--- config.mk ---
export PLATFORM = asap7
export DESIGN_NAME = pipeline_stage0_flat
export DESIGN_NICKNAME = d
export VERILOG_FILES = /design/src/rtl/pipeline_stage0_if.sv /design/src/rtl/pipeline_stage0.sv /design/src/flat_wrapper.sv
export SDC_FILE = /design/constraint.sdc
export NUM_CORES = 1
export LEC_CHECK = 0
export BUFFER_PORTS_ARGS = -buffer_cell BUFx2_ASAP7_75t_R
export CAP_MARGIN = 40
export CELL_PAD_IN_SITES_DETAIL_PLACEMENT = 1
export CELL_PAD_IN_SITES_GLOBAL_PLACEMENT = 2
export CORE_MARGIN = 0.5
export CORE_UTILIZATION = 30
export CORNER = TC
export CTS_CLUSTER_SIZE = 30
export DETAILED_ROUTE_END_ITERATION = 6
export PLACE_DENSITY = 0.86
export SYNTH_ARGS = -nofsm -noshare
export SYNTH_HDL_FRONTEND = slang
export SYNTH_SLANG_ARGS = --single-unit
export TNS_END_PERCENT = 30
--- constraint.sdc ---
# times in ps, capacitances in fF
create_clock -name clk -period 298 [get_ports clk]
set_input_delay 89.4 -clock clk [delete_from_list [all_inputs] [get_ports clk]]
set_output_delay 89.4 -clock clk [all_outputs]
set_load 5 [all_outputs]
--- src/rtl/pipeline_stage0_if.sv ---
// Fetch-stage bus bundle: redirect controls, program-memory port and stage outputs.
// No storage of its own; purely a set of wires shared between stage0 and its environment.
// master is the fetch stage; slave is the controller/memory side that drives it.
interface pipeline_stage0_if #(
  parameter int ADDR_WIDTH = 16
);
  // control inputs to the fetch stage
  logic                  bus_request;
  logic                  fetch_suppress;
  logic                  pc_load;
  logic                  ra_load;
  logic                  pcra_flip;
  logic [ADDR_WIDTH-1:0] load_value;

  // program memory port
  logic [7:0]            mem_data;
  logic [ADDR_WIDTH-1:0] mem_addr;
  logic                  mem_rd;

  // stage outputs
  logic [7:0]            instruction;
  logic [7:0]            operand;
  logic                  operand_valid;
  logic                  flag_pcraflip;
  logic [ADDR_WIDTH-1:0] pc;
  logic [ADDR_WIDTH-1:0] ra;

  modport master (
    input  bus_request, fetch_suppress, pc_load, ra_load, pcra_flip, load_value,
    input  mem_data,
    output mem_addr, mem_rd,
    output instruction, operand, operand_valid, flag_pcraflip, pc, ra
  );

  modport slave (
    output bus_request, fetch_suppress, pc_load, ra_load, pcra_flip, load_value,
    output mem_data,
    input  mem_addr, mem_rd,
    input  instruction, operand, operand_valid, flag_pcraflip, pc, ra
  );
endinterface

--- src/rtl/pipeline_stage0.sv ---
// Instruction fetch: owns PC/RA, drives program-memory address, registers opcode or operand byte.
// Latency: byte at address A appears on instruction one rising edge after PC = A; redirects cost one bubble.
// Backpressure: bus_request stalls fetch (HOLD) with no byte lost; bubbles (0x00) are emitted while stalled.
module pipeline_stage0 #(
  parameter int                    ADDR_WIDTH   = 16,
  parameter logic [ADDR_WIDTH-1:0] RESET_VECTOR = '0
) (
  input  logic                  clk,
  input  logic                  reset_n,
  pipeline_stage0_if.master     bus
);

  typedef enum logic [1:0] {
    ST_BOOT = 2'd0,
    ST_RUN  = 2'd1,
    ST_HOLD = 2'd2
  } state_e;

  localparam logic [ADDR_WIDTH-1:0] PC_ONE = {{(ADDR_WIDTH-1){1'b0}}, 1'b1};
  localparam logic [7:0]            NOP    = 8'h00;

  state_e                state_q, state_d;
  logic [ADDR_WIDTH-1:0] pc_q, pc_d;
  logic [ADDR_WIDTH-1:0] ra_q, ra_d;
  logic [7:0]            instr_q, instr_d;
  logic [7:0]            operand_q, operand_d;
  logic                  opv_q, opv_d;
  logic                  flag_q, flag_d;

  // Sequential PC+1; wraps modulo 2^ADDR_WIDTH by construction.
  logic [ADDR_WIDTH-1:0] pc_plus1;
  assign pc_plus1 = pc_q + PC_ONE;

  // A flip only takes effect when no jump is requested in the same cycle.
  logic flip_take;
  assign flip_take = bus.pcra_flip && !bus.pc_load;

  // Next-state for FSM and datapath; instruction defaults to a bubble every cycle.
  always_comb begin
    state_d   = state_q;
    pc_d      = pc_q;
    ra_d      = ra_q;
    instr_d   = NOP;
    operand_d = operand_q;
    opv_d     = 1'b0;
    flag_d    = flag_q;

    case (state_q)
      ST_BOOT: begin
        // PC holds so the reset-vector byte is fetched on the first RUN edge.
        state_d = bus.bus_request ? ST_HOLD : ST_RUN;
      end

      ST_HOLD: begin
        // Bus belongs to the external master; everything freezes.
        if (!bus.bus_request) begin
          state_d = ST_RUN;
        end
      end

      ST_RUN: begin
        if (bus.bus_request) begin
          // Stall entry: the byte at PC is not consumed, so nothing is lost.
          state_d = ST_HOLD;
        end else begin
          if (bus.pc_load) begin
            pc_d = bus.load_value;
          end else if (bus.pcra_flip) begin
            pc_d   = ra_q;
            flag_d = ~flag_q;
          end else begin
            pc_d = pc_plus1;
            if (bus.fetch_suppress) begin
              operand_d = bus.mem_data;
              opv_d     = 1'b1;
            end else begin
              instr_d = bus.mem_data;
            end
          end

          // The flip's return address outranks an explicit RA load.
          if (flip_take) begin
            ra_d = pc_plus1;
          end else if (bus.ra_load) begin
            ra_d = bus.load_value;
          end
        end
      end

      default: begin
        state_d = ST_BOOT;
      end
    endcase
  end

  // All state registers; reset discards any in-flight stall or redirect at once.
  always_ff @(posedge clk or negedge reset_n) begin
    if (!reset_n) begin
      state_q   <= ST_BOOT;
      pc_q      <= RESET_VECTOR;
      ra_q      <= '0;
      instr_q   <= NOP;
      operand_q <= 8'h00;
      opv_q     <= 1'b0;
      flag_q    <= 1'b0;
    end else begin
      state_q   <= state_d;
      pc_q      <= pc_d;
      ra_q      <= ra_d;
      instr_q   <= instr_d;
      operand_q <= operand_d;
      opv_q     <= opv_d;
      flag_q    <= flag_d;
    end
  end

  // Memory is addressed straight from PC; reads are active outside HOLD.
  assign bus.mem_addr      = pc_q;
  assign bus.mem_rd        = (state_q != ST_HOLD);
  assign bus.instruction   = instr_q;
  assign bus.operand       = operand_q;
  assign bus.operand_valid = opv_q;
  assign bus.flag_pcraflip = flag_q;
  assign bus.pc            = pc_q;
  assign bus.ra            = ra_q;

endmodule
--- src/flat_wrapper.sv ---
// flat-port wrapper written by rule: the top's interface ports become plain ports
module pipeline_stage0_flat 
#(
  parameter int                    ADDR_WIDTH   = 16,
  parameter logic [ADDR_WIDTH-1:0] RESET_VECTOR = '0
)
  (clk, reset_n, bus_bus_request, bus_fetch_suppress, bus_pc_load, bus_ra_load, bus_pcra_flip, bus_load_value, bus_mem_data, bus_mem_addr, bus_mem_rd, bus_instruction, bus_operand, bus_operand_valid, bus_flag_pcraflip, bus_pc, bus_ra);
  pipeline_stage0_if #(.ADDR_WIDTH(ADDR_WIDTH)) bus_i ();
  input  logic clk;
  input  logic reset_n;
  input wire logic [$bits(bus_i.bus_request)-1:0] bus_bus_request;
  input wire logic [$bits(bus_i.fetch_suppress)-1:0] bus_fetch_suppress;
  input wire logic [$bits(bus_i.pc_load)-1:0] bus_pc_load;
  input wire logic [$bits(bus_i.ra_load)-1:0] bus_ra_load;
  input wire logic [$bits(bus_i.pcra_flip)-1:0] bus_pcra_flip;
  input wire logic [$bits(bus_i.load_value)-1:0] bus_load_value;
  input wire logic [$bits(bus_i.mem_data)-1:0] bus_mem_data;
  output wire logic [$bits(bus_i.mem_addr)-1:0] bus_mem_addr;
  output wire logic [$bits(bus_i.mem_rd)-1:0] bus_mem_rd;
  output wire logic [$bits(bus_i.instruction)-1:0] bus_instruction;
  output wire logic [$bits(bus_i.operand)-1:0] bus_operand;
  output wire logic [$bits(bus_i.operand_valid)-1:0] bus_operand_valid;
  output wire logic [$bits(bus_i.flag_pcraflip)-1:0] bus_flag_pcraflip;
  output wire logic [$bits(bus_i.pc)-1:0] bus_pc;
  output wire logic [$bits(bus_i.ra)-1:0] bus_ra;
  assign bus_i.bus_request = bus_bus_request;
  assign bus_i.fetch_suppress = bus_fetch_suppress;
  assign bus_i.pc_load = bus_pc_load;
  assign bus_i.ra_load = bus_ra_load;
  assign bus_i.pcra_flip = bus_pcra_flip;
  assign bus_i.load_value = bus_load_value;
  assign bus_i.mem_data = bus_mem_data;
  assign bus_mem_addr = bus_i.mem_addr;
  assign bus_mem_rd = bus_i.mem_rd;
  assign bus_instruction = bus_i.instruction;
  assign bus_operand = bus_i.operand;
  assign bus_operand_valid = bus_i.operand_valid;
  assign bus_flag_pcraflip = bus_i.flag_pcraflip;
  assign bus_pc = bus_i.pc;
  assign bus_ra = bus_i.ra;
  pipeline_stage0 #(.ADDR_WIDTH(ADDR_WIDTH), .RESET_VECTOR(RESET_VECTOR)) u_core (.clk(clk), .reset_n(reset_n), .bus(bus_i));
endmodule
# Yosys cells after proc, flatten, opt, wreduce, memory -nomap -nowiden
# Cells that the tools add are included.
# Widths: inputs -> output; s select.
# word_totals
register_bits	52
latchBits	0
mem_bits_rw	0
rom_bits	0
input_bits	31
output_inout_bits	67
elab_cells	44
mem_count	0
# classes
n_addsub	1
mul	0
n_div	0
order_cmp	0
eq_ne	5
shift	0
n_mux	18
bitwise_logic	4
reduce_logical	9
# ops
cell	n
$mux 16	4
$mux 8	5
$add 16x1->16 const B	1
$mux 2	3
$ne 2x2->1 const B	3
$pmux 2 s3	1
$mux 1	5
$reduce_and 5->1	1
$not 1->1	4
$reduce_and 2->1	2
$reduce_and 4->1	1
$reduce_and 3->1	1
$eq 2x1->1 const B	1
$eq 2x2->1 const B	1
$logic_not 2->1	1
$reduce_bool 2->1	1
$logic_and 1x1->1	1
$logic_not 1->1	1

# Logic depth before layout (Yosys ltp)
# Gate-level depths: netlist of run 1.
# depth
ltp_word	5
depth_mapped	7
depth_no_buf	5

# Worst setup path before layout of run 1
# OpenSTA, ideal clock, no wires.
# synth_path
path_kind	reg2reg
startpoint	reg u_core.pc_q[0], in the netlist u_core.bus.mem_addr[0]
endpoint	reg u_core.pc_q[13], in the netlist u_core.bus.mem_addr[13]
setup_time_ps	26.9
arrival_time_ps	313.4
slack_ps	-42.3
stages_incl_launch_ff	8
path_buffers	2
period_less_slack_ps	340.3
cell_sequence	DFFASRHQNx1 OR5x1 BUFx6f OR5x1 BUFx3 OR3x2 OA211x2 OAI22x1
# synth_between
elab_chain_cells	3
# synth_lines
item	line_no	text
from (decl)	pipeline_stage0.sv:23	logic [ADDR_WIDTH-1:0] pc_q, pc_d;
from (signal assigned)	pipeline_stage0.sv:108	pc_q <= pc_d;
$add 16x1->16	pipeline_stage0.sv:32	assign pc_plus1 = pc_q + PC_ONE;
$mux 16	pipeline_stage0.sv:68	end else if (bus.pcra_flip) begin
$mux 16	pipeline_stage0.sv:66	if (bus.pc_load) begin
# No other way between the ends.
# A chain may end at the register's enable or synchronous reset.

# Final worst setup path of run 1
# layout_path
startpoint	reg u_core.pc_q[5], in the netlist u_core.bus.mem_addr[5]
endpoint	out bus_mem_addr[5]
# layout_lines
item	line_no	text
to (decl)	flat_wrapper.sv:18	output wire logic [$bits(bus_i.mem_addr)-1:0] bus_mem_addr;
# No word-level cell between the ends.

==> results of run 1 <==
routing by layer:
metal | GRT usage | vias to the layer above | part of all wire
M4 | 0.01795 | 63 | 0.082
M1 | - | 1420 | -
M7 | 0 | - | 0
M6 | 0 | 0 | 0
M5 | 0.02926 | 0 | 0.044
M2 | 0.1861 | 2152 | 0.37
M3 | 0.1782 | 254 | 0.51
registers in the layout, summed over array words and instances, names as in the netlist:
name and count:
u_core.bus.flag_pcraflip 1, u_core.bus.instruction 8, u_core.bus.mem_addr 16, u_core.bus.operand 8, u_core.bus.operand_valid 1, u_core.bus.ra 16, u_core.state_q 2
layout by cell type (no fill, tap or decap), types with 8 or more instances in the layout:
cell | Yosys | routed
TIEHIx1 | 1 | 52
BUFx3 | 1 | 44
NOR2x1 | 11 | 11
OA21x2 | 10 | 10
AND3x1 | 18 | 18
AND2x2 | 18 | 18
BUFx2 | 33 | 90
INVx1 | 63 | 60
AO221x1 | 8 | 8
OA211x2 | 14 | 14
OR3x1 | 26 | 26
AO21x1 | 24 | 24
NAND2x1 | 13 | 13
DFFASRHQNx1 | 52 | 52
path summary, 6_finish.rpt:
kind	endpoint	start	depth (start not counted)
worst min-delay path	u_core.bus.ra[1]	reset_n	1
worst max-delay path	bus_mem_addr[5]	u_core.bus.mem_addr[5]	3
worst max register to register	u_core.bus.mem_addr[8]	u_core.bus.mem_addr[4]	6
min in group clk	u_core.state_q[1]	bus_bus_request	2
worst min register to register	u_core.bus.ra[5]	u_core.bus.ra[5]	1
max in group asynchronous	u_core.bus.ra[15]	reset_n	2
cell families after synthesis:
logic type / after synthesis
buf+inv: 98
xor+xnor: 7
simple gates: 102
other cells: 1
compound gates: 86
flops: 52
critical path, cell delays in order, from the launching register on:
cell	delay [ps]
DFFASRHQNx1	67
BUFx3	30
INVx1	17
BUFx2	31
per-stage QoR:
step	setup TNS, ps	hold WS, ps	setup slack (ps)
2_1_floorplan	-177.8	57.84	-37.01
3_3_place_gp	0	61.35	2.560
3_5_place_dp	-3.888	61.02	-3.623
4_1_cts	-15.20	39.17	-5.359
5_1_grt	-52.78	39.21	-7.047
6_report	0	37.51	0.6074
cell type report:
| class | count | area share |
|---|---|---|
| Multi-Input combinational cell | 195 | 0.3390 |
| Sequential cell | 52 | 0.3288 |
| Timing Repair Buffer | 141 | 0.1907 |
| Inverter | 63 | 0.04669 |
| Tap cell | 90 | 0.04377 |
| Tie cell | 52 | 0.03794 |
| Clock buffer | 5 | 0.008512 |
| Clock inverter | 3 | 0.004621 |
report_power, final:
group	internal [uW]	leakage (uW)	total (uW)	switching (uW)
logic	164	0.0337	403	239
registers	230	0.00882	259	28.2
clock network	36.3	0.000929	111	75.1
timing repair:
item	in CTS	in global routing
hold buffers	0	0
setup buffers	2	6
resized for setup	0	10
endpoints found under the setup margin	11	24
gates cloned	0	0
pin swaps	1	9
Yosys cell counts (all sizes together) (2+ instances only):
cell type  number
AND2           18
AND3           18
AO21           24
AO22            5
AO221           8
AO222           2
AOI21           7
BUF            35
DFFASRHQN      52
INV            63
NAND2          13
NOR2           11
OA21           10
OA211          14
OA222           2
OAI21           4
OAI22           7
OR2             6
OR3            27
OR4             4
OR5             3
XNOR2           7
==> flow_summary_export.csv, run 1 <==
group,metric,value,unit
run_status,status,"finished clean",
floorplanning,rows,45,
pwr,p_per_area,12900,nW/um2
synth,yosys.area_share.simple,0.2020,
timing,hold_viol_final,0,
drt,wl,1241,um
synth,synth_cell_types,33,
drt,route.m4.wl,102,um
floorplanning,die_h,13.31,um
layout,layout.nets,541,
floorplanning,core,148.9,um2
synth,ys_warn_count,1,
placement,io_buffers,97,
clocking,ctsRootBufferMaster,"BUFx4",
drt,wl_per_cell,2.065,um
synth,ys_seq_elements,52,
clocking,htree_levels,2,
drt,wl_m2,456,um
pwr,leakage,0.04347,uW
layout,multi_input_area,20.32,um2
synth,syn_avg_cell_area,0.1314,um2
setup_path,cp.required,209,ps
drt,first_pass_iters,4,
synth,yosysTopAreaCell,"DFFASRHQNx1",
global_routing,overflow,0,
setup_path,crit_fanout,7,
synth,ys_seq_area_frac,0.4335,
layout,n_fill_cell,962,
drt,drc,0,
clocking,clk_latency,61,ps
floorplanning,start_util,0.3053,
clocking,clk_path_buf_depth,2,
placement,place.gp.congestion,0.5455,
synth,synth_compound_area_frac,0.2196,
synth,synthFlopType,"DFFASRHQNx1",
setup_path,setup.worst_path.class,"flop to output pin",
floorplanning,die_w,13.31,um
layout,stdcell_count,601,
setup_path,start_kind,"flop",
timing,maxClockFrequency,3363,MHz
placement,dp_hpwl,928.8,um
synth,ys_async_sr_fraction,1.000,
drt,drt_iter0_drc,79,
placement,place_inst,585,
floorplanning,die-area,177.2,um2
layout,diodes,0,
synth,synth_comb_area_leader,"compound AO/OA/AOI/OAI gates",
timing,finalCritPeriodShare,0.9980,
drt,viasPerCell,6.471,
drt,m3WireLength,628,um
global_routing,grt_max_degree,31,
clocking,cts_buffers,5,
synth,syn-cell-area,45.48,um2
timing,min_period,297.4,ps
setup_path,r2r_slack,0.8,ps
synth,synth_xor_area_frac,0.02533,
layout,regArea,19.71,um2
layout,post-route-util,0.4025,
flow_run,cap_viol_max_count,0,
timing,setup_viol,0,
layout,area_delta_synth_final,31.84,%
timing,rsz0062_at_grt,"yes",
global_routing,first_global_vias,3693,
pwr,vdd_drop_max,2.320,mV
setup_path,setup.worst_path.end_class,"output pin",
timing,max-slew-margin-rel,0.6625,
global_routing,grt_pass1_wl,1873,um
synth,synth_top_area_frac,0.4335,
clocking,path_clk_slew,32,ps
layout,finalInstanceArea,59.95,um2
drt,dr_total_vias,3889,
synth,synth_area_leaders,"DFFASRHQNx1, INVx1, BUFx2",
pwr,power,773.3,uW
clocking,cts_sinks,52,
timing,maxSlewViolCount,0,
synth,yosys.area_share.adder,0,
global_routing,grt.total_usage,0.08473,
placement,place_area,58.32,um2
clocking,cts_tree,"built",
setup_path,crit_arrival,208,ps
timing,worst_pin_slew,108.0,ps
floorplanning,ios,98,
layout,drive_gt1_frac,0.4149,
synth,syn_inst,346,
timing,fin_worst_skew,3.969,ps
drt,antenna_left,0,
worst_hold_path,hold_path.class,"primary input to asynchronous set/reset pin",
Note: power is estimated with default switching activity, not from simulation.
==> run 2, diff against run 1 <==
- CTS_BUF_LIST: not set -> BUFx8_ASAP7_75t_R
==> run 2 against run 1 <==
  * Sequential power is essentially flat
  * Sequential share of layout area about the same
  * First-iteration DRC count rose by 2.5%
  * Flip-flop and latch count stayed put
  * Combinational power down 3%
  * Global-route usage is essentially flat
  * Clock skew down 1.2 ps
  * Setup slack got worse by 0.090 ps
  * Die area unchanged
  * Largest cell class unchanged
  * Largest power group unchanged
==> flow_summary_export.csv, run 2 (synthesis results as in run 1) <==
group,metric,value,unit
placement,place.gp.congestion,0.5455,
drt,wl_per_cell,2.042,um
timing,max-slew-margin-rel,0.6610,
clocking,clk_path_buf_depth,2,
clocking,postCtsHoldBufs,0,
timing,fin_worst_skew,2.733,ps
setup_path,max_stage_delay,63,ps
layout,n_fill_cell,957,
placement,pre_cts_ws,-3.623,ps
global_routing,grt_max_degree,31,
global_routing,grt_pass1_wl,1878,um
setup_path,setup.worst_path.class,"flop to flop",
layout,drive_gt1_frac,0.4055,
clocking,cts_tree,"built",
run_status,status,"finished clean",
placement,io_buffers,97,
setup_path,crit_arrival,328,ps
timing,maxSlewViolCount,0,
clocking,ctsRootBufferMaster,"BUFx8",
floorplanning,die-area,177.2,um2
pwr,power,794.4,uW
drt,viasPerCell,6.413,
setup_path,crit_path_top_delay_cell,"DFFASRHQNx1",
pwr,p_per_area,13260,nW/um2
layout,layout.nets,538,
floorplanning,die_w,13.31,um
layout,diodes,0,
clocking,path_clk_slew,20,ps
setup_path,r2r_cells,6,
floorplanning,core,148.9,um2
drt,drc,0,
timing,timing.hold.ws,51.71,ps
setup_path,setup.worst_path.end_class,"flop",
setup_path,crit_fanout,4,
setup_path,cpMostUsedCell,"OR5x1",
flow_run,cap_viol_max_count,0,
clocking,clk_latency,51,ps
setup_path,crit_path_cell_trace,"OR5x1 > OR5x1 > BUFx6f > OR3x1 > OA211x2 > OAI22x1",
setup_path,cp.required,329,ps
global_routing,grt.total_usage,0.08481,
clocking,cts_sinks,52,
floorplanning,start_util,0.3053,
drt,dr_total_vias,3835,
timing,worst_pin_slew,108.5,ps
floorplanning,rows,45,
pwr,vdd_drop_max,3.199,mV
timing,min_period,297.5,ps
timing,finalCritPeriodShare,0.9983,
layout,area_delta_synth_final,31.74,%
drt,first_pass_iters,4,
setup_path,start_kind,"flop",
placement,dp_hpwl,928.8,um
pwr,leakage,0.04338,uW
layout,final_cell_mix,"BUFx2, INVx1, DFFASRHQNx1, TIEHIx1, BUFx3",
clocking,cts_resized,0,
floorplanning,die_h,13.31,um
timing,maxClockFrequency,3362,MHz
worst_hold_path,hold_path.class,"primary input to asynchronous set/reset pin",
drt,antenna_left,0,
timing,layout_setup_ws,0.5173,ps
layout,layout_commonest_cell,"BUFx2",
drt,drt_iter0_drc,81,
timing,hold_viol_final,0,
floorplanning,ios,98,
clocking,cts_buffers,5,
clocking,htree_levels,2,
drt,wl,1221,um
global_routing,overflow,0,
global_routing,first_global_vias,3708,
timing,setup_viol,0,
run 2: cell count changes in the layout (fill, tap and decap cells not counted), sizes merged:
cell  delta
BUF      -3
run 2: cell type report:
type	instances	area, um2	share of cell area
repair buffers	138	11.07	0.1847
clock inverters	3	0.2770	0.004624
well taps	90	2.624	0.04381
multi-input cells	195	20.32	0.3393
flip-flops and latches	52	19.71	0.3290
tie cells	52	2.274	0.03797
clock buffers	5	0.8748	0.01460
inverters	63	2.756	0.04600
run 2: worst max-delay path, delay by kind of cell (launching register included):
| kind | cells | cell delay [ps] |
|---|---|---|
| AND/OR/NAND/NOR | 3 | 138 |
| AO/OA/AOI/OAI | 2 | 51 |
| buffers and inverters | 1 | 25 |
| flip-flops | 1 | 63 |
run 2: per-stage QoR:
step                TNS [ps]    util  std cells  instance area, um2
floorplan             -177.8       -        397               47.71
global placement           0  0.3916        585               58.32
detailed placement    -3.888  0.3916        585               58.32
CTS                        0  0.4005        595               59.65
global route          -1.143  0.4023        598               59.91
finish                     0  0.4023        598               59.91
run 2: power by group:
group / total, uW / switching [uW] / internal, uW
Combinational: 392 / 235 / 157
Sequential: 262 / 30.4 / 231
Clock: 141 / 77.4 / 63.1
run 2: timing repair:
| item | 4_1_cts | 5_1_grt |
|---|---|---|
| hold endpoints to repair | 0 | 0 |
| pin swaps | 1 | 4 |
| setup buffers | 2 | 3 |
| setup endpoints to repair | 2 | 2 |
run 2: worst paths after layout:
kind,startpoint,endpoint,slack [ps]
worst min-delay path,reset_n,u_core.bus.ra[1],52
worst min register to register,u_core.bus.ra[5],u_core.bus.ra[5],62
worst max register to register,u_core.bus.mem_addr[4],u_core.bus.mem_addr[11],0.5
min in group clk,bus_mem_data[6],u_core.bus.instruction[6],58
worst max-delay path,u_core.bus.mem_addr[4],u_core.bus.mem_addr[11],0.5
max in group asynchronous,reset_n,u_core.bus.ra[15],168
run 2: metal layers:
metal,track usage,wire length (um)
M7,0,0
M6,0,0
M5,0.02856,55
M4,0.01795,96
M3,0.1798,616
M2,0.1853,452
